$ cat config.mk
export PLATFORM = asap7
export DESIGN_NAME = pipe_cla_adder
export DESIGN_NICKNAME = d
export VERILOG_FILES = /design/src/rtl/pipe_cla_adder.sv
export SDC_FILE = /design/constraint.sdc
export NUM_CORES = 1
export LEC_CHECK = 0
export ABC_CLOCK_PERIOD_IN_PS = 565
export CAP_MARGIN = 0
export CORE_UTILIZATION = 25
export CORNER = TC
export DETAILED_ROUTE_END_ITERATION = 7
export DONT_BUFFER_PORTS = 1
export PLACE_DENSITY_LB_ADDON = 0.12
export RECOVER_POWER = 50
export SKIP_CTS_REPAIR_TIMING = 1
export SYNTH_ARGS = -nofsm -noshare
export SYNTH_HDL_FRONTEND = slang
export SYNTH_SLANG_ARGS = --single-unit
$ cat constraint.sdc
# times in ps, capacitances in fF
create_clock -name clk -period 565 [get_ports clk]
set_clock_uncertainty 10 [all_clocks]
set_input_delay 0 -clock clk [delete_from_list [all_inputs] [get_ports clk]]
set_output_delay 0 -clock clk [all_outputs]
set_load 10 [all_outputs]
$ cat src/rtl/pipe_cla_adder.sv
// pipe_cla_adder
// Pipelined carry-lookahead adder/subtractor. The operands are split into STAGES
// chunks of CW = WIDTH/STAGES bits. Chunk k is added by a CW-bit CLA in front of
// stage register k. The carry out of that chunk is registered and feeds the next
// stage. Operand chunks that are still pending travel alongside the partial sum.
// Stage register STAGES-1 drives the outputs directly.
//
// Ports
//   clk        rising-edge clock
//   rst        asynchronous reset, active-high; clears valids and the result outputs
//   flush      synchronous; clears every in-flight valid bit, drops the offered beat
//   in_valid   operand beat valid          in_ready   beat can be accepted this cycle
//   a, b       operands (WIDTH)            cin        carry-in (ignored when sub=1)
//   sub        1: sum = a - b
//   out_valid  result valid                out_ready  downstream accepts result
//   sum        result (WIDTH)              cout       carry out of the MSB (sub: 1 = no borrow)
//   ovf        signed overflow of the effective operands
module pipe_cla_adder #(
   parameter int WIDTH  = 32,
   parameter int STAGES = 2
) (
   input  logic             clk,
   input  logic             rst,
   input  logic             flush,
   input  logic             in_valid,
   output logic             in_ready,
   input  logic [WIDTH-1:0] a,
   input  logic [WIDTH-1:0] b,
   input  logic             cin,
   input  logic             sub,
   output logic             out_valid,
   input  logic             out_ready,
   output logic [WIDTH-1:0] sum,
   output logic             cout,
   output logic             ovf
);

   localparam int CW = WIDTH / STAGES;

   if (STAGES < 1 || (WIDTH % STAGES) != 0) begin : g_bad_cfg
      $error("pipe_cla_adder: WIDTH must be a positive multiple of STAGES");
   end

   // CW-bit carry-lookahead add. Every carry is formed directly from the
   // generate/propagate terms below it rather than from the previous carry.
   // Returns {carry_out, sum}.
   function automatic logic [CW:0] cla_add(input logic [CW-1:0] x,
                                           input logic [CW-1:0] y,
                                           input logic          ci);
      logic [CW-1:0] g;
      logic [CW-1:0] p;
      logic [CW:0]   c;
      logic          term;
      g    = x & y;
      p    = x ^ y;
      c    = '0;
      c[0] = ci;
      for (int i = 1; i <= CW; i++) begin
         term = ci;
         for (int j = 0; j < i; j++) term = term & p[j];
         c[i] = term;
         for (int j = 0; j < i; j++) begin
            term = g[j];
            for (int m = j + 1; m < i; m++) term = term & p[m];
            c[i] = c[i] | term;
         end
      end
      return {c[CW], p ^ c[CW-1:0]};
   endfunction

   logic              stall;
   logic              adv;
   logic [WIDTH-1:0]  b_eff;
   logic [STAGES-1:0] vld_p;

   assign stall     = out_valid & ~out_ready;
   assign adv       = ~stall;
   assign in_ready  = ~stall;
   assign out_valid = vld_p[STAGES-1];

   // Subtraction is a + ~b + 1; the inversion happens before the first register.
   assign b_eff = sub ? ~b : b;

   // Valid bits shift as one unit. Bubbles are never compressed.
   // Flush wins over both stall and accept.
   always_ff @(posedge clk or posedge rst) begin
      if (rst) begin
         vld_p <= '0;
      end else if (flush) begin
         vld_p <= '0;
      end else if (adv) begin
         vld_p[0] <= in_valid;
         for (int s = 1; s < STAGES; s++) vld_p[s] <= vld_p[s-1];
      end
   end

   for (genvar k = 0; k < STAGES; k++) begin : g_stg
      localparam int HI = WIDTH - k * CW;   // operand bits not yet added

      logic [HI-1:0]       x_s;
      logic [HI-1:0]       y_s;
      logic                c_s;
      logic [CW:0]         r_s;
      logic [(k+1)*CW-1:0] sum_s;

      // ---- stage k input: raw operands or stage k-1 register ----
      if (k == 0) begin : g_src
         assign x_s   = a;
         assign y_s   = b_eff;
         assign c_s   = sub | cin;
         assign sum_s = r_s[CW-1:0];
      end else begin : g_src
         assign x_s   = g_stg[k-1].g_pend.a_p;
         assign y_s   = g_stg[k-1].g_pend.b_p;
         assign c_s   = g_stg[k-1].g_pend.cy_p;
         assign sum_s = {r_s[CW-1:0], g_stg[k-1].g_pend.sum_p};
      end

      assign r_s = cla_add(x_s[CW-1:0], y_s[CW-1:0], c_s);

      // ---- stage k register ----
      if (k < STAGES - 1) begin : g_pend
         logic [HI-CW-1:0]    a_p;
         logic [HI-CW-1:0]    b_p;
         logic                cy_p;
         logic [(k+1)*CW-1:0] sum_p;

         always_ff @(posedge clk) begin
            if (adv) begin
               a_p   <= x_s[HI-1:CW];
               b_p   <= y_s[HI-1:CW];
               cy_p  <= r_s[CW];
               sum_p <= sum_s;
            end
         end
      end else begin : g_last
         logic             ovf_d;
         logic [WIDTH-1:0] sum_p;
         logic             cout_p;
         logic             ovf_p;

         // The top chunk holds the operand sign bits, so overflow is decided here.
         assign ovf_d = (x_s[HI-1] == y_s[HI-1]) & (r_s[CW-1] != x_s[HI-1]);

         always_ff @(posedge clk or posedge rst) begin
            if (rst) begin
               sum_p  <= '0;
               cout_p <= 1'b0;
               ovf_p  <= 1'b0;
            end else if (adv) begin
               sum_p  <= sum_s;
               cout_p <= r_s[CW];
               ovf_p  <= ovf_d;
            end
         end

         assign sum  = sum_p;
         assign cout = cout_p;
         assign ovf  = ovf_p;
      end
   end

endmodule

==> results of run 1 <==
## worst min-delay path by stage
stage                from                       to  slack (ps)
detailed placement  flush                 vld_p[1]         -14
global placement    flush                 vld_p[1]         -15
finish              a[25]   g_stg[0].g_pend.a_p[9]         -42
global route        a[26]  g_stg[0].g_pend.a_p[10]         -48
CTS                 flush                 vld_p[1]         -94
floorplan           flush                 vld_p[1]         -15
## Yosys cell counts
cell type and count:
AND2x2 41, AND3x1 5, AO21x1 51, AO221x1 6, AO22x1 4, AO22x2 1, AOI21x1 9, AOI22x1 1
BUFx2 21, BUFx6f 1, DFFASRHQNx1 36, DFFHQNx1 49, FAx1 26, INVx1 94, MAJx2 10, NAND2x1 35
NOR2x1 18, OA211x2 2, OA21x2 38, OA221x2 1, OA22x2 3, OA31x2 1, OR2x2 5, OR3x1 1
OR4x1 2, TIEHIx1 1, XNOR2x1 2, XNOR2x2 17, XOR2x2 30
## cell families after synthesis
| group | after synthesis |
|---|---|
| buffers and inverters | 116 |
| and+or+nand+nor | 107 |
| AOI/OAI and AO/OA | 117 |
| DFF | 85 |
| adders and majority gates | 36 |
| other | 1 |
| xor gates and xnor gates | 49 |
## state kept, by name, indices dropped and copies added, names as in the netlist
register and count:
sum 32, g_stg.g_pend.a_p 16, g_stg.g_pend.b_p 16, g_stg.g_pend.sum_p 16, vld_p 2, cout 1, g_stg.g_pend.cy_p 1, ovf 1
## through the flow
step / power [µW] / cell area [µm²] / std cells
2_1_floorplan: 522 / 71.4 / 546
3_3_place_gp: 539 / 73.7 / 649
3_5_place_dp: 539 / 73.7 / 649
4_1_cts: 681 / 75.9 / 665
5_1_grt: 734 / 85.7 / 800
6_report: 707 / 85.7 / 800
## layout make-up
type | count | area, µm²
clock inverters | 1 | 0.0729
fillers | 1358 | 189
well taps | 122 | 3.56
multi-input cells | 309 | 36.1
flip-flops and latches | 85 | 27.9
inverters | 94 | 4.13
clock buffers | 15 | 2.22
tie cells | 36 | 1.57
repair buffers | 138 | 10.1
## metal layers
metal | up-vias | GRT usage | routed length, µm
M1 | 1815 | - | -
M2 | 2504 | 0.110 | 613
M3 | 184 | 0.0879 | 656
M4 | 56 | 0.0299 | 136
M5 | 0 | 0.0200 | 56
M6 | 0 | 0 | 0
M7 | - | 0 | 0
## cells in the final DEF, fill, tap and decap left out, types with 5 or more instances in the layout
master	n
AND3x1	5
XOR2x2	30
NOR2x1	18
DFFASRHQNx1	36
NAND2x1	35
AO21x1	51
XNOR2x2	17
AND2x2	41
TIEHIx1	36
BUFx4	9
OA21x2	38
FAx1	26
INVx1	93
AO221x1	6
DFFHQNx1	49
MAJx2	10
BUFx2	140
OR2x2	5
AOI21x1	9
## power by group
group | switching, µW | leakage (µW) | internal, µW
Sequential | 22.1 | 0.0177 | 234
Combinational | 186 | 0.0383 | 123
Clock | 64.5 | 0.00310 | 77.1
Total | 272 | 0.0591 | 434
## worst min-delay path, stage by stage
cell and delay (ps):
BUFx2 15, AO21x1 19, BUFx2 17
==> flow_summary.ini, run 1 <==
[final_layout]
post-route-util = 0.312
syn_to_final_growth_pct = 22.6
num-nets-final = 770
drive_gt1_frac = 0.448
diodes = 0

[floorplanning]
dieArea_um2 = 350
die_h_um = 18.7
start_util = 0.254
die_x_um = 18.7
fp.coreArea_um2 = 275
io_pins = 107
core.rowCount = 61

[grt]
grt_overflow_total = 0
grt_max_degree = 80
grt_pass1_vias = 4042
grt_first_pass_wirelength_um = 2140
grt_usage = 0.0499

[setup_path]
endpoint_kind = flop
crit_start = g_stg[0].g_pend.b_p[0]
r2r_start = g_stg[0].g_pend.b_p[0]
max_stage_delay_ps = 61
cp_slowest_cell = DFFHQNx1
arrival_ps = 530
cp_cell_sequence = INVx1 -> FAx1 -> INVx1 -> FAx1 -> INVx1 -> FAx1 -> INVx1 -> FAx1 -> INVx1 -> FAx1 -> INVx1 -> FAx1 -> INVx1 -> FAx1 -> INVx1 -> FAx1 -> NAND2x1 -> OA21x2
cpLargestDelayFamily = adder cells
path_class = flop to flop
rr_worst_depth = 18
start_kind = flop
cp.depth = 18
crit_required_ps = 603
crit_fanout = 2
rrSetupSlack_ps = 73
crit_path_end = sum[23]
timing.rr.end = sum[23]
critPathBufInv = 8

[sta]
hold_violations = 39
setup_viol = 0
timing.final.crit_share = 0.871
max_freq_ghz = 2.03
rsz0062_at_grt = no
fin_hold_ws_ps = -42.1
min_period_ps = 492
setup_slack_ps = 72.9
slew_violations = 80
relSlewSlack = -0.221
finalSetupTns_ps = 0
worstMarginPinSlew_ps = 391

[routing]
vias = 4559
wl_um = 1460
drtIter0Drc = 95
final_antenna_net_count = 0
drc = 0
wl_per_cell_um = 1.83
via_per_inst = 5.70
dr.pass1.iters = 3

[job]
drv_cap = 0

[clocking]
clockBufferDepth = 2
tritoncts = done
cts_root_buf = BUFx4
cts-buffers-inserted = 9
insertion_delay_ps = 66
cts.sinks = 85
cts-htree-levels = 3
clk_pin_slew_ps = 28

[yosys]
post-synth-top-area-cell = DFFHQNx1
yosys_warnings = 1
synthTopCellsByArea = DFFHQNx1 20%, DFFASRHQNx1 20%, FAx1 7.6%, XOR2x2 6.9%, AO21x1 6.4%
synthAdderAreaFrac = 0.0947
synth_seq_cells = 85
synth-xor-area-share = 0.113
syn_inst = 511
syn_area_per_cell_um2 = 0.137
synth.distinct_cells = 29
netlist_area_um2 = 69.9
yosysTopAreaCellShare = 0.205
synth_compound_area_frac = 0.175
synth_comb_area_leader = compound AO/OA/AOI/OAI gates
synthSimpleGateAreaFrac = 0.134
ys_seq_area_frac = 0.400

[power]
p_per_area_nw_per_um2 = 8250
p_leak_uw = 0.0591
peakVddDrop_v = 0.00302

[placed_design]
place_worst_setup_slack_ps = 73.2
hpwl_um = 1010
portBuffers = 0
gp_congestion = 0.536

[run_status]
violations = negative hold slack, max-slew violations
outcome = finished with violations

[min_path]
hold_class = primary input to flop
worstHoldPathCells = 3
Power figures use the tool's default switching activity.
==> run 2, diff against run 1 <==
- ABC_CLOCK_PERIOD_IN_PS: 565 -> 525
- CORE_UTILIZATION: 25 -> 49
- PLACE_DENSITY: unset -> 0.66
- PLACE_DENSITY_LB_ADDON: 0.12 -> unset
- clock period: 565 -> 525 ps (I/O delays scaled with it)
==> run 2 against run 1 <==
Against the previous run:
- hold slack gained 2.9 ps
- sequential cell count unchanged
- core utilization grew 29 points
- via count rose by 0.22%
- the run ends with negative hold slack, max-capacitance violations, max-slew violations unresolved
- sequential share of layout area is 0.84 points higher
- non-clock buffer count shrank 5
- global-route usage is 2.5 points higher
- total power increased by 1.1%
- wire length decreased by 16%
- cell area shrank 2.5%
- die area decreased by 45%
- critical path type unchanged
- maximum frequency up 0.78%
==> flow_summary.ini, run 2 (same netlist as run 1, synthesis figures left out) <==
[routing]
drtIter0Drc = 98
wl_per_cell_um = 1.61
drc = 0
vias = 4569
final_antenna_net_count = 0
wl_um = 1220
via_per_inst = 6.02
dr.pass1.iters = 2

[min_path]
worstHoldPathCells = 3
hold_class = primary input to flop

[sta]
max_freq_ghz = 2.05
timing.final.crit_share = 0.930
min_period_ps = 488
rsz0062_at_grt = no
finalSetupTns_ps = 0
setup_viol = 0
hold_violations = 35
worstMarginPinSlew_ps = 481
setup_slack_ps = 36.7
relSlewSlack = -0.503
fin_hold_ws_ps = -39.2
slew_violations = 117

[floorplanning]
core.rowCount = 43
start_util = 0.507
fp.coreArea_um2 = 138
die_x_um = 13.9
dieArea_um2 = 194
io_pins = 107
die_h_um = 13.9

[grt]
grt_usage = 0.0752
grt_pass1_vias = 3892
grt_first_pass_wirelength_um = 1850
grt_overflow_total = 0
grt_max_degree = 117

[placed_design]
gp_congestion = 0.549
place_worst_setup_slack_ps = 37.7
hpwl_um = 842
dp.cells = 614
portBuffers = 0
placed_area_um2 = 72.6

[setup_path]
rr_worst_depth = 18
max_stage_delay_ps = 61
path_class = flop to flop
arrival_ps = 524
start_kind = flop
critPathBufInv = 8
endpoint_kind = flop
cp_slowest_cell = DFFHQNx1
cpLargestDelayFamily = adder cells
cp.depth = 18
crit_fanout = 2
cp_cell_sequence = INVx1 -> FAx1 -> INVx1 -> FAx1 -> INVx1 -> FAx1 -> INVx1 -> FAx1 -> INVx1 -> FAx1 -> INVx1 -> FAx1 -> INVx1 -> FAx1 -> INVx1 -> FAx1 -> NAND2x1 -> OA21x2
crit_required_ps = 561

[final_layout]
syn_to_final_growth_pct = 19.5
layout_commonest_cell = BUFx2
layout_common_cells = 134 x BUFx2, 93 x INVx1, 51 x AO21x1, 49 x DFFHQNx1, 41 x AND2x2
drive_gt1_frac = 0.444
diodes = 0
seq_area_um2 = 27.9
multi_input_comb_area_um2 = 36.1
num-nets-final = 765
fin_cells = 759
post-route-util = 0.605
n_fill_cell = 750
largest_reg_flops = 32
design_area_um2 = 83.5

[power]
peakVddDrop_v = 0.00335
p_per_area_nw_per_um2 = 8560
p_leak_uw = 0.0575

[clocking]
cts_root_buf = BUFx4
tritoncts = done
insertion_delay_ps = 63
cts-htree-levels = 3
clk_pin_slew_ps = 24
cts.sinks = 85
clockBufferDepth = 2
cts-buffers-inserted = 9

[job]
drv_cap = 1

[run_status]
outcome = finished with violations
violations = negative hold slack, max-capacitance violations, max-slew violations
[run 2: power breakdown]
group	switching [µW]	total [µW]	leakage (µW)	internal (µW)
Clock	61.5	108	0.00170	46.0
Sequential	23.6	276	0.0177	252
Combinational	200	332	0.0381	132
[run 2: metal layers]
metal / vias to the layer above / wire length, µm / share of wire / track usage
M7: - / 0 / 0 / 0
M6: 0 / 0 / 0 / 0
M5: 0 / 72 / 0.059 / 0.0405
M4: 67 / 135 / 0.11 / 0.0384
M3: 245 / 579 / 0.47 / 0.137
M2: 2452 / 436 / 0.36 / 0.157
M1: 1805 / - / - / -
[run 2: per-stage QoR]
| step | power [µW] | hold slack (ps) |
|---|---|---|
| after floorplan | 562 | -15.4 |
| after global placement | 576 | -14.5 |
| after detailed placement | 579 | -14.5 |
| after CTS | 682 | -88.3 |
| after global routing | 739 | -44.5 |
| final | 715 | -39.2 |
[run 2: final cells by class]
| class | count | area share |
|---|---|---|
| repair buffers | 133 | 0.117 |
| clock inverters | 1 | 0.000873 |
| flip-flops and latches | 85 | 0.335 |
| clock buffers | 15 | 0.0173 |
| well taps | 86 | 0.0300 |
| inverters | 94 | 0.0494 |
| tie cells | 36 | 0.0189 |
| multi-input cells | 309 | 0.432 |
[run 2: worst min-delay path, stage by stage]
cell	delay, ps
BUFx2	15
AO21x1	19
BUFx2	17
[run 2: final timing paths]
check / from / slack [ps] / to
min in group asynchronous: rst / 6 / sum[14]
worst max-delay path: g_stg[0].g_pend.b_p[0] / 37 / sum[23]
worst min register to register: g_stg[0].g_pend.sum_p[10] / 51 / sum[10]
worst max register to register: g_stg[0].g_pend.b_p[0] / 37 / sum[23]
max in group asynchronous: rst / 456 / sum[1]
worst min-delay path: a[27] / -39 / g_stg[0].g_pend.a_p[11]
==> run 3, diff against run 2 <==
- GPL_TIMING_DRIVEN: unset -> 0
==> run 3 against run 2 <==
Against the previous run:
- the run ends with negative hold slack unresolved
- clock power increased by 11%
- combinational power rose by 1%
- core utilization grew 1.4 points
- maximum frequency decreased by 3.0%
- sequential share of layout area decreased by 0.78 points
- clock-buffer cell count fell by 1
- highest routed layer unchanged
- global-route usage is 1.2 points higher
- sequential power about the same
- total power is 2.4% higher
==> flow_summary.ini, run 3 (same netlist as run 1, synthesis figures left out) <==
[final_layout]
design_area_um2 = 85.5
diodes = 0
seq_area_um2 = 27.9
n_fill_cell = 738
syn_to_final_growth_pct = 22.4
multi_input_comb_area_um2 = 36.1
largest_reg_flops = 32
num-nets-final = 789
layout_commonest_cell = BUFx2
layout_common_cells = 158 x BUFx2, 94 x INVx1, 51 x AO21x1, 49 x DFFHQNx1, 41 x AND2x2
drive_gt1_frac = 0.462

[sta]
setup_viol = 0
relSlewSlack = 0.654
max_freq_ghz = 1.99
fin_hold_ws_ps = -42.3
rsz0062_at_grt = no
slew_violations = 0
min_period_ps = 503
worstMarginPinSlew_ps = 111
hold_violations = 45
timing.final.crit_share = 0.958

[routing]
drc = 0
drtIter0Drc = 101
vias = 4865
via_per_inst = 6.21
final_antenna_net_count = 0
wl_um = 1420
wl_per_cell_um = 1.81
dr.pass1.iters = 4

[floorplanning]
die_x_um = 13.9
dieArea_um2 = 194
core.rowCount = 43
fp.coreArea_um2 = 138
io_pins = 107
start_util = 0.507
die_h_um = 13.9

[clocking]
cts_root_buf = BUFx4
insertion_delay_ps = 67
cts-buffers-inserted = 9
clk_pin_slew_ps = 27
cts-htree-levels = 3
tritoncts = done
clockBufferDepth = 2
cts.sinks = 85

[run_status]
violations = negative hold slack
outcome = finished with violations

[placed_design]
gp_congestion = 0.547
hpwl_um = 1030
placed_area_um2 = 74.3
portBuffers = 0

[grt]
grt_overflow_total = 0
grt_pass1_vias = 4141
grt_usage = 0.0868
grt_max_degree = 15
grt_first_pass_wirelength_um = 2080

[setup_path]
max_stage_delay_ps = 53
start_kind = primary input
crit_fanout = 10
cp_cell_sequence = BUFx6f -> BUFx2 -> BUFx2 -> XOR2x2 -> FAx1 -> FAx1 -> INVx1 -> MAJx2 -> AOI22x1 -> OA211x2 -> OA31x2 -> MAJx2 -> AO22x2 -> FAx1 -> INVx1 -> FAx1 -> BUFx2 -> AOI21x1 -> BUFx2
path_class = primary input to flop
rr_worst_depth = 18
crit_required_ps = 568
cp_slowest_cell = FAx1
arrival_ps = 546
endpoint_kind = flop

[min_path]
hold_class = primary input to flop
worstHoldPathCells = 3

[power]
peakVddDrop_v = 0.00307
p_per_area_nw_per_um2 = 8560
p_leak_uw = 0.0602

[job]
drv_cap = 0
-- run 3: through the flow --
step,utilization,power (µW),TNS [ps],worst slack (ps),cells
5_1_grt,0.620,755,0,4.68,783
2_1_floorplan,-,562,0,0.517,546
3_3_place_gp,0.536,581,-62.8,-41.5,632
6_report,0.620,732,0,21.8,783
4_1_cts,0.551,699,0,23.6,650
3_5_place_dp,0.539,583,-87.7,-50.6,634
-- run 3: worst max-delay path, delay by kind of cell --
kind,cells,cell delay (ps)
AOI/OAI and AO/OA,5,115
xor gates and xnor gates,1,41
adders and majority gates,6,188
buffers and inverters,7,192
-- run 3: area by class of cell --
class / instances / share of cell area
clock buffer: 14 / 0.0183
tap: 86 / 0.0293
timing repair buffer: 135 / 0.115
tie: 36 / 0.0184
clock inverter: 2 / 0.00205
sequential: 85 / 0.327
buffer: 22 / 0.0196
multi-input combinational: 309 / 0.422
inverter: 94 / 0.0481
-- run 3: worst paths after layout --
check                                            end  slack, ps                 startpoint
hold reg to reg                              sum[10]         49  g_stg[0].g_pend.sum_p[10]
setup / recovery           g_stg[0].g_pend.sum_p[14]         22                        sub
hold / removal               g_stg[0].g_pend.a_p[11]        -42                      a[27]
max in group asynchronous                     sum[2]        406                        rst
min in group asynchronous                    sum[11]         10                        rst
setup reg to reg                             sum[23]         43     g_stg[0].g_pend.b_p[0]
-- run 3: routing by layer --
layer	track usage	up-vias	wire length, µm
M5	0.0420	0	77
M4	0.0373	75	148
M6	0	0	0
M1	-	1852	-
M2	0.196	2651	530
M3	0.155	287	664
M7	0	-	0
-- run 3: power by group --
part	internal (µW)	switching [µW]	total, µW
combinational	133	203	336
clock	54.1	65.8	120
sequential	252	24.1	276
